`src/rtl/cpu_fetch_pkg.sv`:
```
// Shared types and constants for the fetch stage.
// FETCH_ALIGN_CHECK_EN adds the FAULT state used by the misaligned-target check.
package cpu_fetch_pkg;

  localparam logic [31:0] RESET_PC_DEFAULT = 32'h0000_0000;
  localparam int          INSTR_BYTES      = 4;

`ifdef FETCH_ALIGN_CHECK_EN
  typedef enum logic [1:0] {
    ST_IDLE  = 2'd0,
    ST_REQ   = 2'd1,
    ST_HOLD  = 2'd2,
    ST_FAULT = 2'd3
  } fetch_state_e;
`else
  typedef enum logic [1:0] {
    ST_IDLE = 2'd0,
    ST_REQ  = 2'd1,
    ST_HOLD = 2'd2
  } fetch_state_e;
`endif

  function automatic logic [31:0] word_align(input logic [31:0] addr);
    return {addr[31:2], 2'b00};
  endfunction

endpackage

```
`src/rtl/pc_incrementer.sv`:
```
// Sequential-PC adder: pc + INSTR_BYTES, wrapping modulo 2^32.
module pc_incrementer
  import cpu_fetch_pkg::*;
(
  input  logic [31:0] pc,
  output logic [31:0] pc_plus4
);

  assign pc_plus4 = pc + 32'(INSTR_BYTES);

endmodule

```
`src/rtl/fetch_pc_unit.sv`:
```
// PC register and single-outstanding instruction fetch for decode.
// Define FETCH_ALIGN_CHECK_EN to trap misaligned next-PC targets into a sticky FAULT.
module fetch_pc_unit
  import cpu_fetch_pkg::*;
#(
  parameter logic [31:0] RESET_PC = RESET_PC_DEFAULT
) (
  input  logic        clk,
  input  logic        rst_n,
  input  logic [31:0] next_pc,
  input  logic        stall,
  output logic [31:0] pc,
  output logic [31:0] pc_plus4,
  output logic        imem_req,
  output logic [31:0] imem_addr,
  input  logic        imem_ack,
  input  logic [31:0] imem_rdata,
  output logic [31:0] instr,
  output logic        instr_valid
`ifdef FETCH_ALIGN_CHECK_EN
  ,
  output logic        misalign
`endif
);

  fetch_state_e state_q, state_d;
  logic [31:0]  pc_q, pc_d;
  logic [31:0]  instr_q, instr_d;
  logic         instr_valid_q, instr_valid_d;
  logic         imem_req_q, imem_req_d;
  logic         boot_q, boot_d;
`ifdef FETCH_ALIGN_CHECK_EN
  logic         misalign_q, misalign_d;
`else
  logic         unused_next_pc_lsbs;
  assign unused_next_pc_lsbs = ^next_pc[1:0];
`endif

  pc_incrementer u_pc_inc (
    .pc       (pc_q),
    .pc_plus4 (pc_plus4)
  );

  // boot_q holds IDLE for the one cycle after the reset-release edge.
  always_comb begin
    state_d       = state_q;
    pc_d          = pc_q;
    instr_d       = instr_q;
    instr_valid_d = instr_valid_q;
    imem_req_d    = imem_req_q;
    boot_d        = boot_q;
`ifdef FETCH_ALIGN_CHECK_EN
    misalign_d    = misalign_q;
`endif
    case (state_q)
      ST_IDLE: begin
        boot_d = 1'b1;
        if (boot_q) begin
          state_d    = ST_REQ;
          imem_req_d = 1'b1;
        end
      end
      ST_REQ: begin
        if (imem_ack) begin
          instr_d       = imem_rdata;
          instr_valid_d = 1'b1;
          imem_req_d    = 1'b0;
          state_d       = ST_HOLD;
        end
      end
      ST_HOLD: begin
        if (!stall) begin
          instr_valid_d = 1'b0;
`ifdef FETCH_ALIGN_CHECK_EN
          pc_d = next_pc;
          if (next_pc[1:0] != 2'b00) begin
            misalign_d = 1'b1;
            state_d    = ST_FAULT;
          end else begin
            imem_req_d = 1'b1;
            state_d    = ST_REQ;
          end
`else
          pc_d       = word_align(next_pc);
          imem_req_d = 1'b1;
          state_d    = ST_REQ;
`endif
        end
      end
`ifdef FETCH_ALIGN_CHECK_EN
      ST_FAULT: begin
        imem_req_d    = 1'b0;
        instr_valid_d = 1'b0;
      end
`endif
      default: begin
        state_d       = ST_IDLE;
        imem_req_d    = 1'b0;
        instr_valid_d = 1'b0;
      end
    endcase
  end

  always_ff @(posedge clk) begin
    if (!rst_n) begin
      state_q       <= ST_IDLE;
      pc_q          <= RESET_PC;
      instr_q       <= 32'h0;
      instr_valid_q <= 1'b0;
      imem_req_q    <= 1'b0;
      boot_q        <= 1'b0;
`ifdef FETCH_ALIGN_CHECK_EN
      misalign_q    <= 1'b0;
`endif
    end else begin
      state_q       <= state_d;
      pc_q          <= pc_d;
      instr_q       <= instr_d;
      instr_valid_q <= instr_valid_d;
      imem_req_q    <= imem_req_d;
      boot_q        <= boot_d;
`ifdef FETCH_ALIGN_CHECK_EN
      misalign_q    <= misalign_d;
`endif
    end
  end

  assign pc          = pc_q;
  assign imem_addr   = pc_q;
  assign imem_req    = imem_req_q;
  assign instr       = instr_q;
  assign instr_valid = instr_valid_q;
`ifdef FETCH_ALIGN_CHECK_EN
  assign misalign    = misalign_q;
`endif

endmodule

```
`config.mk`:
```
export PLATFORM = ihp-sg13g2
export DESIGN_NAME = fetch_pc_unit
export DESIGN_NICKNAME = d
export VERILOG_FILES = /design/src/rtl/cpu_fetch_pkg.sv /design/src/rtl/pc_incrementer.sv /design/src/rtl/fetch_pc_unit.sv
export SDC_FILE = /design/constraint.sdc
export NUM_CORES = 1
export LEC_CHECK = 0
export BUFFER_PORTS_ARGS = -buffer_cell sg13g2_buf_4
export CAP_MARGIN = 20
export CORE_MARGIN = 20
export CORE_UTILIZATION = 27
export DETAILED_ROUTE_END_ITERATION = 10
export GPL_TIMING_DRIVEN = 1
export PLACE_DENSITY = 0.54
export SYNTH_ARGS = -nofsm -noshare
export SYNTH_HDL_FRONTEND = slang
export SYNTH_SLANG_ARGS = --single-unit
export TNS_END_PERCENT = 50
```
`constraint.sdc`:
```
create_clock -name clk -period 2.14 [get_ports clk]
set_input_delay 0.214 -clock clk [delete_from_list [all_inputs] [get_ports clk]]
set_output_delay 0.214 -clock clk [all_outputs]
set_load 0.02 [all_outputs]
```
==> results of run 1 <==
-- Yosys cell counts --
| cell | count |
|---|---|
| buf_2 | 1 |
| nor3_1 | 4 |
| buf_4 | 1 |
| a21oi_1 | 4 |
| tiehi | 1 |
| nor2_1 | 4 |
| nor4_1 | 3 |
| nor2b_1 | 4 |
| or2_2 | 1 |
| mux2_1 | 61 |
| nand3_1 | 11 |
| xor2_1 | 12 |
| nor4_2 | 1 |
| nor3_2 | 1 |
| or2_1 | 1 |
| nand2_1 | 7 |
| and3_1 | 2 |
| nand4_1 | 11 |
| and2_1 | 67 |
| xnor2_1 | 17 |
| and4_1 | 3 |
| o21ai_1 | 2 |
| dfrbpq_1 | 66 |
| inv_1 | 4 |
| buf_1 | 51 |
| tielo | 1 |
| mux2_2 | 1 |
-- cell families (layout without fill, tap and decap cells) --
kind of cell | after synthesis | in the layout | synth area share
mux | 62 | 62 | 0.176
compound gates | 6 | 6 | 0.00850
buf+inv | 57 | 248 | 0.0649
simple gates | 120 | 120 | 0.178
other cells | 2 | 72 | 0.00227
xor+xnor | 29 | 29 | 0.0657
flops | 66 | 66 | 0.505
-- cell type report --
| class | instances | area [um2] | share of cell area |
|---|---|---|---|
| clock inverters | 14 | 76.2 | 0.00741 |
| flip-flops and latches | 66 | 3230 | 0.315 |
| tie cells | 72 | 523 | 0.0508 |
| multi-input cells | 217 | 2740 | 0.267 |
| clock buffers | 17 | 749 | 0.0729 |
| inverters | 4 | 21.8 | 0.00212 |
| repair buffers | 213 | 2940 | 0.286 |
-- power by group --
part	switching, uW	internal [uW]
logic	128	186
registers	25.7	1730
clock network	463	1140
total	617	3050
-- worst paths after layout --
path                            slack, ps            to  depth (start not counted)          from
worst min register to register        330        boot_q                          2        boot_q
worst max-delay path                  180  pc_plus4[31]                          5  imem_addr[3]
worst max register to register        770      instr[5]                          5    state_q[0]
worst min-delay path                  100     instr[24]                          2         rst_n
-- metrics by stage --
stage | cell area (um2) | util | power, uW | hold WS [ps]
floorplan | 6910 | - | 1920 | 306
global placement | 9450 | 0.407 | 2090 | 323
detailed placement | 9450 | 0.407 | 2090 | 329
CTS | 10300 | 0.443 | 3710 | 95.5
global route | 10300 | 0.443 | 3810 | 81.9
finish | 10300 | 0.443 | 3670 | 101
-- worst register-to-register path, delay by kind of cell (launching register included) --
family / cells / stage delay [ps]
buffers and inverters: 2 / 380
DFF: 1 / 260
muxes: 1 / 220
and+or+nand+nor: 2 / 400
-- registers in the layout, indices dropped and copies added (netlist names) --
name	count
instr	32
state_q	2
boot_q	1
instr_valid	1
imem_addr	30
-- routing by layer --
| layer | wire length, um | share of wire | track usage | up-vias |
|---|---|---|---|---|
| Metal5 | 0 | 0 | 0 | - |
| Metal4 | 37 | 0.0022 | 0 | 0 |
| Metal3 | 7800 | 0.47 | 0.101 | 10 |
| Metal2 | 8630 | 0.52 | 0.138 | 1259 |
| Metal1 | - | - | - | 1609 |
==> flow_summary.yaml, run 1 <==
status:
  status: "finished with violations"
  failed_checks: "fanout limit"
clock_tree:
  clockRootBuffer: "buf_8"
  tritoncts: "built"
  cts_resized: 0
  insertion_delay_ps: 290
  clk_pin_slew_ps: 30
  clock_path_buffers: 2
  htree_num_levels: 4
  hold_buffers: 0
  cts.sinks: 66
  cts_setup_buffers: 0
  cts_buffers: 17
synth:
  synthTopCellsByArea: "dfrbpq_1, mux2_1, and2_1"
  seq_area_frac_synth: 0.505
  synth-seq-cells: 66
  synth_area_leader_cell: "dfrbpq_1"
  syn_area_um2: 6400
  yosysUniqueCellTypes: 27
  synth_top_cell_area_share: 0.505
  syn-instance-count: 342
  syn_avg_cell_area_um2: 18.7
  ys_warn_count: 1
min_path:
  hold_class: "in -> reg"
place:
  post-place-ws_ps: 471
  place_congestion: 0.560
  dpl.hpwl_um: 13700
  numPortBuffers: 189
  dp_cells: 572
layout:
  fillers: 1409
  final_cell_mix: "buf_4, and2_1, dfrbpq_1, tiehi, mux2_1"
  final_common_cell: "buf_4"
  n_antenna_cell: 0
  finalNetCount: 659
  fin_cells: 603
  layout-drive-gt1-share: 0.352
  area_growth_pct: 60.5
worst_setup_path:
  required_ps: 1930
  endpoint_kind: "output port"
  slowest_delay_ps: 340
  cp.arrival_ps: 1750
  critPathSlowestCell: "nand4_1"
  criticalPathCategory: "reg -> out"
  crit_family: "simple AND/OR/NAND/NOR gates"
  cp-start-kind: "register"
  crit_path_cell_trace: "nand4_1 > or2_2 > nor4_1 > xor2_1 > buf_4"
  crit_path_max_fanout: 8
  path_buf_inv: 1
sta:
  setup_viol: 0
  fin_crit_sh: 0.917
  grt_setup_unrepaired: "false"
  drv_fanout: 1
  skew_ps: 7.90
  post-route-min-period_ps: 1960
  finalWorstSetupSlack_ps: 177
  max-slew-margin-rel: 0.873
  max_freq_mhz: 509
  drv_slew: 0
  tightestPinTransition_ps: 318
  tns_ps: 0
  final_hold_viol_count: 0
grt:
  grt_use_total: 0.0589
  antenna_found_initial: 0
  grt_pass1_wl_um: 24300
  grt_pass1_vias: 3321
  grt_overflow: 0
  grt_max_degree: 17
route:
  wirelength_um: 16500
  drc: 0
  wl_per_cell_um: 27.3
  drt-pass1-iter-count: 4
  vias: 2878
  postRouteAntennaNets: 0
  drt-initial-drc-count: 71
  vias_per_cell: 4.77
power:
  ir_worst_vdd_mv: 3.49
  power_density_nw_per_um2: 357
  power_leakage_uw: 0.894
die:
  die_height_um: 194
  die_w_um: 194
  start_util: 0.276
  tap-cell-count: 0
  dieArea_um2: 37600
  io_pins: 198
  core.rowCount: 40
  coreArea_um2: 23200
flow_run:
  max_cap_viol_count: 0
Note: power is estimated with default switching activity, not from simulation.
==> run 2: changes to the inputs <==
--- a/config.mk
+++ b/config.mk
@@ -9,9 +9,11 @@
 export CAP_MARGIN = 20
 export CORE_MARGIN = 20
 export CORE_UTILIZATION = 27
+export CTS_BUF_LIST = sg13g2_buf_8
 export DETAILED_ROUTE_END_ITERATION = 10
 export GPL_TIMING_DRIVEN = 1
 export PLACE_DENSITY = 0.54
+export SETUP_SLACK_MARGIN = 0.15
 export SYNTH_ARGS = -nofsm -noshare
 export SYNTH_HDL_FRONTEND = slang
 export SYNTH_SLANG_ARGS = --single-unit
==> run 2 against run 1 <==
Compared with the run above: the flow still finishes with violations (fanout limit); clock power shrank 39%; worst setup slack better by 230 ps; first-iteration DRC count decreased by 5.6%; critical endpoint unchanged; largest power group unchanged; sequential share of layout area increased by 0.97 points; utilization is 1.3 points lower; maximum frequency rose by 13%.
==> flow_summary.yaml, run 2 (same netlist as run 1, synthesis figures left out) <==
clock_tree:
  cts_buffers: 17
  htree_num_levels: 4
  clk_pin_slew_ps: 30
  tritoncts: "built"
  clockRootBuffer: "buf_8"
  cts.sinks: 66
  clock_path_buffers: 2
  cts_resized: 0
  insertion_delay_ps: 230
  hold_buffers: 0
  cts_setup_buffers: 0
worst_setup_path:
  r2r_end: "instr[5]"
  required_ps: 1930
  cp-start-kind: "register"
  crit_path_cell_trace: "nand4_1 > buf_2 > or2_2 > nor4_1 > xor2_1 > buf_4"
  slowest_delay_ps: 270
  rr_worst_depth: 5
  reg2reg_slack_ps: 780
  r2r-start: "state_q[0]"
  critPathSlowestCell: "dfrbpq_1"
  cp.arrival_ps: 1520
  criticalPathCategory: "reg -> out"
  endpoint_kind: "output port"
  crit_path_max_fanout: 8
die:
  coreArea_um2: 23200
  die_height_um: 194
  start_util: 0.276
  io_pins: 198
  dieArea_um2: 37600
  die_w_um: 194
  tap-cell-count: 0
  core.rowCount: 40
sta:
  finalWorstSetupSlack_ps: 409
  fin_crit_sh: 0.809
  max_freq_mhz: 578
  skew_ps: 2.63
  drv_slew: 0
  tns_ps: 0
  holdWs_ps: 170
  setup_viol: 0
  drv_fanout: 1
  post-route-min-period_ps: 1730
  final_hold_viol_count: 0
  grt_setup_unrepaired: "false"
  tightestPinTransition_ps: 301
  max-slew-margin-rel: 0.880
layout:
  layout-drive-gt1-share: 0.352
  finalNetCount: 664
  final_common_cell: "buf_4"
  largest_reg_flops: 32
  final_cell_mix: "buf_4, and2_1, dfrbpq_1, tiehi, mux2_1"
  n_antenna_cell: 0
  fin_cells: 608
  area_growth_pct: 55.7
place:
  place_congestion: 0.560
  post-place-ws_ps: 471
  dpl.hpwl_um: 13700
  dp_cells: 572
  numPortBuffers: 189
grt:
  antenna_found_initial: 0
  grt_max_degree: 17
  grt_pass1_vias: 3335
  grt_use_total: 0.0589
  grt_pass1_wl_um: 24200
  grt_overflow: 0
flow_run:
  max_cap_viol_count: 0
status:
  failed_checks: "fanout limit"
  status: "finished with violations"
route:
  postRouteAntennaNets: 0
  drt-pass1-iter-count: 4
  wirelength_um: 16500
  vias_per_cell: 4.79
  vias: 2910
  wl_per_cell_um: 27.1
  drc: 0
  drt-initial-drc-count: 67
power:
  power_density_nw_per_um2: 305
  power_leakage_uw: 0.901
  ir_worst_vdd_mv: 2.02
  power.total_uw: 3040
min_path:
  hold_depth: 2
  hold_path_startpoint: "rst_n"
  hold_class: "in -> reg"
  min_to: "instr[24]"
run 2: area by class of cell:
class | instances | area (um2)
clock inverter | 14 | 76.2
sequential | 66 | 3230
timing repair buffer | 218 | 2980
multi-input combinational | 217 | 2740
fill | 1441 | 13300
inverter | 4 | 21.8
tie | 72 | 523
clock buffer | 17 | 401
run 2: worst max-delay path by stage:
| stage | to | slack (ps) | startpoint | cells after the start |
|---|---|---|---|---|
| after detailed placement | pc_plus4[31] | 470 | imem_addr[3] | 5 |
| after floorplan | pc_plus4[31] | 690 | imem_addr[2] | 5 |
| after CTS | pc_plus4[31] | 210 | imem_addr[3] | 5 |
| final | pc_plus4[31] | 410 | imem_addr[7] | 6 |
| after global routing | pc_plus4[31] | 260 | imem_addr[5] | 6 |
| after global placement | pc_plus4[31] | 500 | imem_addr[3] | 5 |
run 2: worst max-delay path, delay by kind of cell, from the launching register on:
family / cells / cell delay, ps
and+or+nand+nor: 3 / 600
buffers and inverters: 2 / 250
xor gates and xnor gates: 1 / 170
DFF: 1 / 270
run 2: layer usage:
metal	wire, um	vias up	GRT usage
Metal5	0	-	0
Metal4	57	0	0
Metal2	8650	1280	0.138
Metal1	-	1617	-
Metal3	7780	13	0.101
run 2: power breakdown:
part,internal (uW),total [uW],switching [uW]
registers,1730,1750,25.5
clock network,597,969,372
logic,186,314,128
total,2510,3040,525
run 2: through the flow:
step / area, um2 / utilization
after detailed placement: 9450 / 0.407
after floorplan: 6910 / -
after global routing: 9970 / 0.429
after CTS: 9930 / 0.428
after global placement: 9450 / 0.407
final: 9970 / 0.429
==> run 3: changes to the inputs <==
--- a/config.mk
+++ b/config.mk
@@ -12,7 +12,7 @@
 export CTS_BUF_LIST = sg13g2_buf_8
 export DETAILED_ROUTE_END_ITERATION = 10
 export GPL_TIMING_DRIVEN = 1
-export PLACE_DENSITY = 0.54
+export PLACE_DENSITY = 0.56
 export SETUP_SLACK_MARGIN = 0.15
 export SYNTH_ARGS = -nofsm -noshare
 export SYNTH_HDL_FRONTEND = slang
==> constraint.sdc (replaced) <==
create_clock -name clk -period 1.5 [get_ports clk]
set_input_delay 0.15 -clock clk [delete_from_list [all_inputs] [get_ports clk]]
set_output_delay 0.15 -clock clk [all_outputs]
set_load 0.02 [all_outputs]
==> run 3 against run 2 <==
Compared with the run above: the flow still finishes with violations (fanout limit); routed wire length up 4.5%; first-iteration DRC count up 36%; count of clock-buffer cells in the layout unchanged; final cell count up 6.4%; worst hold slack better by 13 ps; worst setup slack worse by 350 ps; sequential share of layout area down 1.3 points; sequential power up 43%; total power up 43%; final area up 4.9%; critical path type unchanged; highest routed layer unchanged.
==> flow_summary.yaml, run 3 (same netlist as run 1, synthesis figures left out) <==
status:
  status: "finished with violations"
  failed_checks: "fanout limit"
route:
  drt-pass1-iter-count: 4
  drc: 0
  postRouteAntennaNets: 0
  wirelength_um: 17200
  metal4WireLength_um: 46
  drt-initial-drc-count: 91
  vias: 3058
  wl_per_cell_um: 26.6
  metal2_length_um: 9240
  vias_per_cell: 4.73
  wl_metal3_um: 7950
power:
  power_leakage_uw: 0.878
  ir_worst_vdd_mv: 9.95
  power_density_nw_per_um2: 415
clock_tree:
  clock_path_buffers: 2
  hold_buffers: 0
  cts.sinks: 66
  htree_num_levels: 4
  clk_pin_slew_ps: 30
  clockRootBuffer: "buf_8"
  tritoncts: "built"
  insertion_delay_ps: 230
  cts_buffers: 17
min_path:
  hold_path_startpoint: "next_pc[25]"
  hold_depth: 3
  hold_class: "in -> reg"
  min_to: "imem_addr[25]"
layout:
  fillers: 1422
  layout-drive-gt1-share: 0.394
  finalNetCount: 703
  largest_reg_flops: 32
  area_growth_pct: 63.4
  seq_area_um2: 3250
  n_antenna_cell: 0
  fin_cells: 647
  multi_input_area_um2: 2820
  final_cell_mix: "buf_4, and2_1, tiehi"
  final_common_cell: "buf_4"
  final_util: 0.451
die:
  coreArea_um2: 23200
  dieArea_um2: 37600
  core.rowCount: 40
  io_pins: 198
  tap-cell-count: 0
  start_util: 0.276
  die_w_um: 194
  die_height_um: 194
grt:
  antenna_found_initial: 0
  grt_pass1_vias: 3456
  grt_overflow: 0
  grt_max_degree: 17
  grt_use_total: 0.0612
  grt_pass1_wl_um: 25500
worst_setup_path:
  slowest_delay_ps: 190
  criticalPathCategory: "reg -> out"
  r2r-start: "state_q[0]"
  path_buf_inv: 3
  endpoint_kind: "output port"
  rr_worst_depth: 5
  cp-start-kind: "register"
  crit_family: "simple AND/OR/NAND/NOR gates"
  required_ps: 1350
  reg2reg_slack_ps: 300
  critPathSlowestCell: "nor4_2"
  crit_path_cell_trace: "nand4_1 > buf_2 > buf_1 > nor4_2 > and3_1 > xor2_1 > buf_4"
  cp.arrival_ps: 1290
  startpoint: "imem_addr[5]"
  crit_path_max_fanout: 4
  r2r_end: "imem_addr[2]"
sta:
  post-route-min-period_ps: 1440
  holdWs_ps: 183
  tns_ps: 0
  finalWorstSetupSlack_ps: 56.1
  drv_fanout: 1
  max-slew-margin-rel: 0.907
  skew_ps: 6.27
  final_hold_viol_count: 0
  fin_crit_sh: 0.963
  grt_setup_unrepaired: "true"
  tightestPinTransition_ps: 233
  max_freq_mhz: 693
  drv_slew: 0
  setup_viol: 0
place:
  dp_cells: 591
  place_congestion: 0.567
  post-place-ws_ps: 117
  dpl.hpwl_um: 14200
  numPortBuffers: 189
flow_run:
  max_cap_viol_count: 0
[run 3: changes by cell type in the layout (fill, tap and decap cells not counted), sizes merged]
cell / previous run / this run
buf: 235 / 274
[run 3: repair_timing]
item                                    CTS  global route
cloned                                    0             0
setup buffers                            20             5
endpoints found under the setup margin   21            23
gates resized for setup                  25            12
pin swaps                                20            15
[run 3: how the worst max path moves through the flow]
| stage | end | slack (ps) | depth (start not counted) |
|---|---|---|---|
| 6_report | pc_plus4[16] | 60 | 7 |
| 5_1_grt | pc_plus4[27] | -70 | 8 |
| 4_1_cts | pc_plus4[16] | 40 | 7 |
| 3_5_place_dp | pc_plus4[16] | 120 | 6 |
| 3_3_place_gp | pc_plus4[31] | 150 | 5 |
| 2_1_floorplan | pc_plus4[31] | 190 | 5 |
[run 3: final cells by class]
type	count	area share
clock buffer	17	0.0383
clock inverter	14	0.00728
inverter	4	0.00208
multi-input combinational	217	0.269
sequential	66	0.311
tie	72	0.0499
timing repair buffer	257	0.322
[run 3: worst reg2reg max path, stage by stage (launching register included)]
cell and delay (ps):
dfrbpq_1 250, nor3_1 180, buf_1 210, buf_2 190, mux2_1 180, and2_1 80
[run 3: per-stage QoR]
stage | power, uW | instance area, um2
finish | 4340 | 10500
floorplan | 2740 | 6920
global placement | 2980 | 9610
detailed placement | 2990 | 9610
global route | 4500 | 10500
CTS | 4390 | 10400
[run 3: report_power, final]
group          total, uW  switching [uW]  internal, uW
clock               1380             527           851
combinational        464             193           270
sequential          2500            30.1          2470
total               4340             750          3590
[run 3: routing by layer]
metal / track usage / up-vias / share of wire
Metal5: 0 / - / 0
Metal4: 0 / 0 / 0.0027
Metal3: 0.102 / 13 / 0.46
Metal2: 0.147 / 1350 / 0.54
Metal1: - / 1695 / -
